### src/rtl/cic_pkg.sv
// Constants shared by the CIC decimator and its downstream sample FIFO.
package cic_pkg;
  localparam int CIC_W      = 32;
  localparam int SAMPLE_W   = 16;
  localparam int SHIFT_W    = 5;
  localparam int DROP_CNT_W = 16;
endpackage

### src/rtl/sync_fifo_fwft.sv
// Single-clock first-word-fall-through FIFO; head entry is visible on rd_data while not empty.
module sync_fifo_fwft #(
  parameter  int W     = 16,
  parameter  int DEPTH = 16,
  localparam int AW    = $clog2(DEPTH)
) (
  input  logic          clk,
  input  logic          rst,
  input  logic          wr_en,
  input  logic [W-1:0]  wr_data,
  input  logic          rd_en,
  output logic [W-1:0]  rd_data,
  output logic          empty,
  output logic          full,
  output logic [AW:0]   level
);
  logic [W-1:0]  mem [DEPTH];
  logic [AW-1:0] wr_ptr, rd_ptr;
  logic          do_rd, do_wr;

  assign empty = (level == '0);
  assign full  = (level == (AW+1)'(DEPTH));
  assign do_rd = rd_en & ~empty;
  assign do_wr = wr_en & (~full | do_rd);
  // Storage is not reset, so the head is masked to keep the output clean while empty.
  assign rd_data = empty ? '0 : mem[rd_ptr];

  always_ff @(posedge clk)
    if (do_wr) mem[wr_ptr] <= wr_data;

  always_ff @(posedge clk or negedge rst) begin
    if (!rst) begin
      wr_ptr <= '0;
      rd_ptr <= '0;
      level  <= '0;
    end else begin
      if (do_wr) wr_ptr <= wr_ptr + 1'b1;
      if (do_rd) rd_ptr <= rd_ptr + 1'b1;
      case ({do_wr, do_rd})
        2'b10:   level <= level + 1'b1;
        2'b01:   level <= level - 1'b1;
        default: level <= level;
      endcase
    end
  end
endmodule

### src/rtl/cic_sample_fifo.sv
// CIC output stage: shift/saturate each decimated sample, queue it in a FWFT FIFO,
// and track samples lost when the consumer falls behind.
module cic_sample_fifo
  import cic_pkg::*;
#(
  parameter  int IN_W  = CIC_W,
  parameter  int OUT_W = SAMPLE_W,
  parameter  int DEPTH = 16,
  localparam int AW    = $clog2(DEPTH)
) (
  input  logic                  clk,
  input  logic                  rst,
  input  logic [IN_W-1:0]       in_data,
  input  logic                  in_vld,
  input  logic [SHIFT_W-1:0]    shift,
  output logic [OUT_W-1:0]      m_data,
  output logic                  m_valid,
  input  logic                  m_ready,
  output logic [AW:0]           level,
  output logic                  overflow,
  output logic [DROP_CNT_W-1:0] drop_cnt,
  input  logic                  clr_ovf
);
  logic [IN_W-1:0]  shifted;
  logic [OUT_W-1:0] sat_val, stg_data;
  logic             stg_vld, empty, full, rd, wr, drop;

  assign shifted = in_data >> shift;
  assign sat_val = (|shifted[IN_W-1:OUT_W]) ? '1 : shifted[OUT_W-1:0];

  always_ff @(posedge clk or negedge rst) begin
    if (!rst) begin
      stg_vld  <= 1'b0;
      stg_data <= '0;
    end else begin
      stg_vld <= in_vld;
      if (in_vld) stg_data <= sat_val;
    end
  end

  // A full FIFO still accepts the staged sample if the head leaves this cycle.
  assign m_valid = ~empty;
  assign rd      = m_valid & m_ready;
  assign wr      = stg_vld & (~full | rd);
  assign drop    = stg_vld & full & ~rd;

  sync_fifo_fwft #(.W(OUT_W), .DEPTH(DEPTH)) u_fifo (
    .clk     (clk),
    .rst     (rst),
    .wr_en   (wr),
    .wr_data (stg_data),
    .rd_en   (rd),
    .rd_data (m_data),
    .empty   (empty),
    .full    (full),
    .level   (level)
  );

  // A drop coinciding with clr_ovf restarts the count at one rather than being lost.
  always_ff @(posedge clk or negedge rst) begin
    if (!rst) begin
      overflow <= 1'b0;
      drop_cnt <= '0;
    end else if (drop) begin
      overflow <= 1'b1;
      if (clr_ovf)            drop_cnt <= DROP_CNT_W'(1);
      else if (drop_cnt != '1) drop_cnt <= drop_cnt + 1'b1;
    end else if (clr_ovf) begin
      overflow <= 1'b0;
      drop_cnt <= '0;
    end
  end
endmodule

### config.mk
export PLATFORM = asap7
export DESIGN_NAME = cic_sample_fifo
export DESIGN_NICKNAME = d
export VERILOG_FILES = /design/src/rtl/cic_pkg.sv /design/src/rtl/sync_fifo_fwft.sv /design/src/rtl/cic_sample_fifo.sv
export SDC_FILE = /design/constraint.sdc
export NUM_CORES = 1
export LEC_CHECK = 0
export ABC_AREA = 1
export BUFFER_PORTS_ARGS = -buffer_cell BUFx2_ASAP7_75t_R
export CAP_MARGIN = 25
export CORE_MARGIN = 1
export CORE_UTILIZATION = 57
export CORNER = BC
export DETAILED_ROUTE_END_ITERATION = 16
export PLACE_DENSITY = 0.79
export SLEW_MARGIN = 0
export SYNTH_ARGS = -nofsm -noshare
export SYNTH_HDL_FRONTEND = slang
export SYNTH_HIERARCHICAL = 1
export SYNTH_MINIMUM_KEEP_SIZE = 0
export SYNTH_SLANG_ARGS = --single-unit
### constraint.sdc
# times in ps, capacitances in fF
create_clock -name clk -period 410 [get_ports clk]
set_input_delay 20.5 -clock clk [delete_from_list [all_inputs] [get_ports clk]]
set_output_delay 20.5 -clock clk [all_outputs]
set_load 0.5 [all_outputs]
==> flow_summary.toml, run 1 <==
[clock_tree]
clk_pin_slew_ps = 15
clock_path_buffers = 3
cts.sinks = 303
htree_levels = 1
clock_latency_ps = 68
cts_tree = "built"
root_buffer = "BUFx8"
cts-resized-gates = 0
cts_buffers = 17

[layout]
seq_area_um2 = 92.5
multi_input_area_um2 = 151
fin_area_um2 = 283
drive_gt1_share_pct = 14.5
finalNetCount = 2327
syn2layout_area_growth_pct = 3.60
fillers = 2409
final_util_pct = 60.0
n_antenna_cell = 0

[sta]
max_freq_mhz = 2640
worstMarginPinSlew_ps = 186
maxSlewViolCount = 0
finalCritPeriodShare_pct = 92.5
setup_viol = 0
min_period_ps = 379
tns_ps = 0
rsz0062_at_grt = "no"
maxSlewHeadroom_pct = 42.0
hold_viol = 0
setup_slack_ps = 30.9
skew_ps = 6.84

[place]
routabilityCongestion = 0.553
io_buffers = 80
placed_area_um2 = 276
place_ws_ps = 52.9
dp_hpwl_um = 3440

[floorplan]
fp.dieH_um = 23.9
die-width_um = 23.9
initial_core_util_pct = 57.9
io_pins = 81
num_rows = 80
core_area_um2 = 472
dieArea_um2 = 572

[synthesis]
syn_area_per_cell_um2 = 0.122
synth_area_leaders = "DFFHQNx1 27%, OAI21x1 19%, NAND2x1 15%"
yosysTopAreaCellShare_pct = 27.3
netlist_instances = 2239
ys_warn_count = 33
ys.flop_type = "DFFHQNx1"
yosysUniqueCellTypes = 34
ys_ff_latch = 303
async_flop_share_pct = 15.5
yosysTopAreaCell = "DFFHQNx1"
ys_seq_area_share_pct = 33.8
synth_area_um2 = 274

[worst_setup_path]
reg2reg_from = "u_fifo/level[3]$_DFFE_PN0P_"
critPathKind = "flip-flop to output pin"
reg2reg_slack_ps = 49
r2r_cells = 15
max_stage_delay_ps = 56
end_kind = "output pin"
arrival_ps = 359
critPathMaxFanout = 71
crit_start = "u_fifo/rd_ptr[0]$_DFFE_PN0P_"
crit_slowest_cell = "BUFx6f"
worstSetupStartpointType = "flip-flop"
crit_chain = "BUFx6f > BUFx6f > NAND2x1 > AO21x1 > AOI21x1 > OAI21x1 > AOI21x1 > BUFx2"
endpoint = "m_data[15]"
reg2reg_to = "u_fifo/level[3]$_DFFE_PN0P_"
cp.required_ps = 390

[global_routing]
grt_pass1_vias = 16500
grt_use_total_pct = 10.8
gr-total-overflow = 0
grt_max_degree = 72
grt_pass1_wl_um = 8150

[drt]
drc = 0
first_pass_iters = 3
drt_iter0_drc = 236
m3WireLength_um = 2540
routed-via-count = 17900
via_per_inst = 7.31
wl_per_cell_um = 2.06
wl_um = 5050
m4WireLength_um = 437
m2Wirelength_um = 1990
ant_nets = 0

[pwr]
pwr_density_cell_nw_per_um2 = 21800
p_leak_uw = 0.161
peakVddDrop_mv = 12.9

[worst_hold_path]
min_path_type = "input pin to flip-flop"

[flow_run]
cap_violations = 0

[status]
status = "complete, no violations"
## sequential cells by signal, summed over array words and instances, names as in the netlist
| register | flops |
|---|---|
| u_fifo/mem | 256 |
| drop_cnt | 16 |
| stg_data | 16 |
| u_fifo/level | 5 |
| u_fifo/rd_ptr | 4 |
| u_fifo/wr_ptr | 4 |
| overflow | 1 |
| stg_vld | 1 |
## Yosys cell counts (9+ instances only)
| master | count |
|---|---|
| NAND2x1 | 462 |
| NAND2x2 | 20 |
| AND2x2 | 35 |
| XOR2x2 | 9 |
| OAI21x1 | 448 |
| AND3x1 | 17 |
| DFFHQNx1 | 256 |
| BUFx2 | 95 |
| NAND3x1 | 9 |
| BUFx6f | 31 |
| AOI21x1 | 150 |
| BUFx3 | 23 |
| OA21x2 | 76 |
| NAND3x2 | 13 |
| NOR3x1 | 12 |
| NOR2x1 | 63 |
| AO21x1 | 96 |
| DFFASRHQNx1 | 47 |
| INVx1 | 342 |
## cells in the final DEF (no fill, tap or decap), types with 13 or more instances in the layout
cell type / Yosys / layout
OAI21x1: 448 / 448
DFFASRHQNx1: 47 / 47
BUFx16f: 0 / 14
BUFx6f: 31 / 15
BUFx2: 95 / 95
AND2x2: 35 / 35
NOR2x1: 63 / 63
AND3x1: 17 / 17
NAND3x2: 13 / 13
AOI21x1: 150 / 150
NAND2x2: 20 / 20
INVx1: 342 / 340
BUFx3: 23 / 27
OA21x2: 76 / 76
NAND2x1: 462 / 462
TIEHIx1: 2 / 47
DFFHQNx1: 256 / 256
AO21x1: 96 / 96
## layer usage
| layer | GRT usage (%) | part of all wire, % |
|---|---|---|
| M7 | 0 | 0 |
| M5 | 1.01 | 1.4 |
| M2 | 26.9 | 40 |
| M6 | 0 | 0 |
| M4 | 1.59 | 8.7 |
| M3 | 22.8 | 50 |
## worst max-delay path: cells and delay by family, from the launching register on
family                 cells  cell delay, ps
buffers and inverters      3             112
flip-flops                 1              51
AND/OR/NAND/NOR            1              24
AO/OA/AOI/OAI              4              55
## stage by stage
step / total power, µW / cells / hold slack (ps)
after floorplan: 5050 / 2284 / 3.60
after global placement: 5360 / 2408 / 37.9
after detailed placement: 5400 / 2409 / 38.1
after CTS: 6190 / 2454 / 0.152
after global routing: 6390 / 2454 / 2.12
final: 6180 / 2454 / 0.853
## power breakdown
group | switching, µW | internal, µW | leakage (µW)
sequential | 169 | 1940 | 0.0459
combinational | 2070 | 1190 | 0.109
clock | 404 | 400 | 0.00615
## what timing repair did
item                      CTS  global route
hold buffers               15             0
setup buffers               0             0
hold endpoints to repair   78             0
## cell type report
| cell class | count | area share, % |
|---|---|---|
| Multi-Input combinational cell | 1433 | 53.3 |
| Inverter | 344 | 5.35 |
| Clock inverter | 8 | 0.329 |
| Timing Repair Buffer | 137 | 4.05 |
| Tap cell | 160 | 1.65 |
| Tie cell | 47 | 0.725 |
| Clock buffer | 22 | 2.02 |
| Sequential cell | 303 | 32.6 |
## how the worst min path moves through the flow
stage / from / end / slack, ps / cells past startpoint
after global placement: drop_cnt[6]$_DFFE_PN0P_ / drop_cnt[6]$_DFFE_PN0P_ / 38 / 1
after CTS: m_ready / u_fifo/level[3]$_DFFE_PN0P_ / 0.2 / 7
final: in_vld / stg_data[1]$_DFFE_PN0P_ / 0.9 / 4
after detailed placement: drop_cnt[6]$_DFFE_PN0P_ / drop_cnt[6]$_DFFE_PN0P_ / 38 / 1
after floorplan: rst / drop_cnt[0]$_DFFE_PN0P_ / 4 / 0
after global routing: in_vld / stg_data[1]$_DFFE_PN0P_ / 2 / 4
## cells by family after synthesis
logic type / count (synthesis) / synth area share (%)
AOI/OAI and AO/OA: 776 / 31.7
and+or+nand+nor: 646 / 22.8
buffers and inverters: 501 / 11.0
DFF: 303 / 33.8
xor gates and xnor gates: 9 / 0.528
adders and majority gates: 2 / 0.149
other: 2 / 0.0320
(Power assumes the default switching activity.)
==> inputs of run 2 (changes only) <==
Settings changed: PLACE_DENSITY 0.79 to 0.87.
==> run 2 against run 1 <==
Net effect: sequential power hardly changed; highest routed layer unchanged; total power is 0.60% higher; worst setup slack better by 5.2 ps; final area is 0.39% lower.
==> flow_summary.toml, run 2 (synthesized netlist as in run 1, its figures left out) <==
[worst_setup_path]
cp.required_ps = 390
worstSetupStartpointType = "flip-flop"
crit_slowest_cell = "DFFASRHQNx1"
max_stage_delay_ps = 52
end_kind = "output pin"
critPathKind = "flip-flop to output pin"
critPathMaxFanout = 85
reg2reg_from = "u_fifo/level[3]$_DFFE_PN0P_"
crit_chain = "BUFx6f > BUFx6f > NAND2x1 > AO21x1 > AOI21x1 > OAI21x1 > AOI21x1 > BUFx2"
path_buf_inv = 3
crit_start = "u_fifo/rd_ptr[0]$_DFFE_PN0P_"
cp_top_family = "buffers and inverters"
arrival_ps = 353

[sta]
worstMarginPinSlew_ps = 203
finalCritPeriodShare_pct = 91.2
max_freq_mhz = 2670
setup_slack_ps = 36.1
maxSlewViolCount = 0
rsz0062_at_grt = "no"
skew_ps = 6.64
hold_viol = 0
holdWs_ps = 4.13
tns_ps = 0
setup_viol = 0
min_period_ps = 374
maxSlewHeadroom_pct = 36.6

[drt]
routed-via-count = 18100
wl_per_cell_um = 2.09
m3WireLength_um = 2670
drt_iter0_drc = 289
ant_nets = 0
via_per_inst = 7.40
drc = 0
wl_um = 5100
m2Wirelength_um = 1850
m4WireLength_um = 499
first_pass_iters = 4

[global_routing]
grt_pass1_wl_um = 8200
grt_max_degree = 86
gr-total-overflow = 0
grt_use_total_pct = 10.8
use_m4_pct = 1.63
grt_pass1_vias = 16600
grt.busiest_layer = "M2"
m3_usage_pct = 23.7
use_m2_pct = 25.8

[floorplan]
num_rows = 80
io_pins = 81
dieArea_um2 = 572
fp.dieH_um = 23.9
core_area_um2 = 472
initial_core_util_pct = 57.9
die-width_um = 23.9

[layout]
final_cell_mix = "462 x NAND2x1, 448 x OAI21x1, 341 x INVx1"
syn2layout_area_growth_pct = 3.20
fin_area_um2 = 282
reg_top3 = "u_fifo/mem: 256 flops, drop_cnt: 16 flops, stg_data: 16 flops"
layout_commonest_cell = "NAND2x1"
largest-register = "u_fifo/mem"
drive_gt1_share_pct = 13.9
n_antenna_cell = 0
largest_register_ffs = 256
finalNetCount = 2316

[clock_tree]
clock_path_buffers = 3
cts_tree = "built"
cts.sinks = 303
root_buffer = "BUFx8"
htree_levels = 1
cts_buffers = 16
cts-resized-gates = 0
clk_pin_slew_ps = 17
clock_latency_ps = 66

[pwr]
p_int_uw = 3580
pwr_density_cell_nw_per_um2 = 22000
swShare_pct = 42.4
peakVddDrop_mv = 12.9
switching_power_uw = 2640
p_leak_uw = 0.159
p_comb_share_pct = 52.8
pwr-share-seq_pct = 33.8
clkPwrFrac_pct = 13.4

[place]
io_buffers = 80
dp_hpwl_um = 3440
routabilityCongestion = 0.571
placed_area_um2 = 275
place_ws_ps = 46.6

[flow_run]
cap_violations = 0

[status]
status = "complete, no violations"

[worst_hold_path]
min_path_type = "input pin to flip-flop"
hp-start = "m_ready"
## run 2: power groups by stage
| stage | sequential [µW] | clock (µW) | combinational (µW) |
|---|---|---|---|
| floorplan | 2120 | 0 | 2930 |
| global placement | 2140 | 0 | 3210 |
| detailed placement | 2140 | 0 | 3250 |
| CTS | 2100 | 835 | 3270 |
| global route | 2120 | 864 | 3430 |
| finish | 2100 | 835 | 3280 |
## run 2: area by class of cell
| type | count | area [µm²] |
|---|---|---|
| Timing Repair Buffer | 127 | 10.4 |
| Fill cell | 2232 | 190 |
| Multi-Input combinational cell | 1433 | 151 |
| Inverter | 344 | 15.1 |
| Tap cell | 160 | 4.67 |
| Clock buffer | 26 | 6.60 |
| Tie cell | 47 | 2.06 |
| Clock inverter | 1 | 0.0729 |
| Sequential cell | 303 | 92.5 |
## run 2: per-stage QoR
| step | total power [µW] | util, % | std cells |
|---|---|---|---|
| floorplan | 5050 | - | 2284 |
| global placement | 5340 | 58.1 | 2398 |
| detailed placement | 5390 | 58.1 | 2399 |
| CTS | 6210 | 59.8 | 2441 |
| global route | 6410 | 59.8 | 2441 |
| finish | 6220 | 59.8 | 2441 |
## run 2: what timing repair did
item,4_1_cts,5_1_grt
hold buffers,15,0
endpoints found under the setup margin,0,0
hold endpoints to repair,72,0
setup buffers,0,0
## run 2: final timing paths
kind | slack (ps) | endpoint | depth (start not counted)
setup / recovery | 36 | m_data[7] | 8
hold / removal | 4 | u_fifo/level[3]$_DFFE_PN0P_ | 7
setup reg to reg | 38 | u_fifo/mem[11][4]$_DFFE_PP_ | 11
hold reg to reg | 38 | drop_cnt[10]$_DFFE_PN0P_ | 1
max in group asynchronous | 331 | u_fifo/wr_ptr[2]$_DFFE_PN0P_ | 7
min in group asynchronous | 13 | stg_data[5]$_DFFE_PN0P_ | 6
## run 2: tightest hold or removal path: cells and delay by family
family                 cells  cell delay, ps
buffers and inverters      2              17
AND/OR/NAND/NOR            3              23
AO/OA/AOI/OAI              2              20
## run 2: metal layers
layer,vias up,part of all wire [%]
M1,7072,-
M5,0,1.5
M2,9980,36
M6,0,0
M4,60,9.8
M3,942,52
M7,-,0
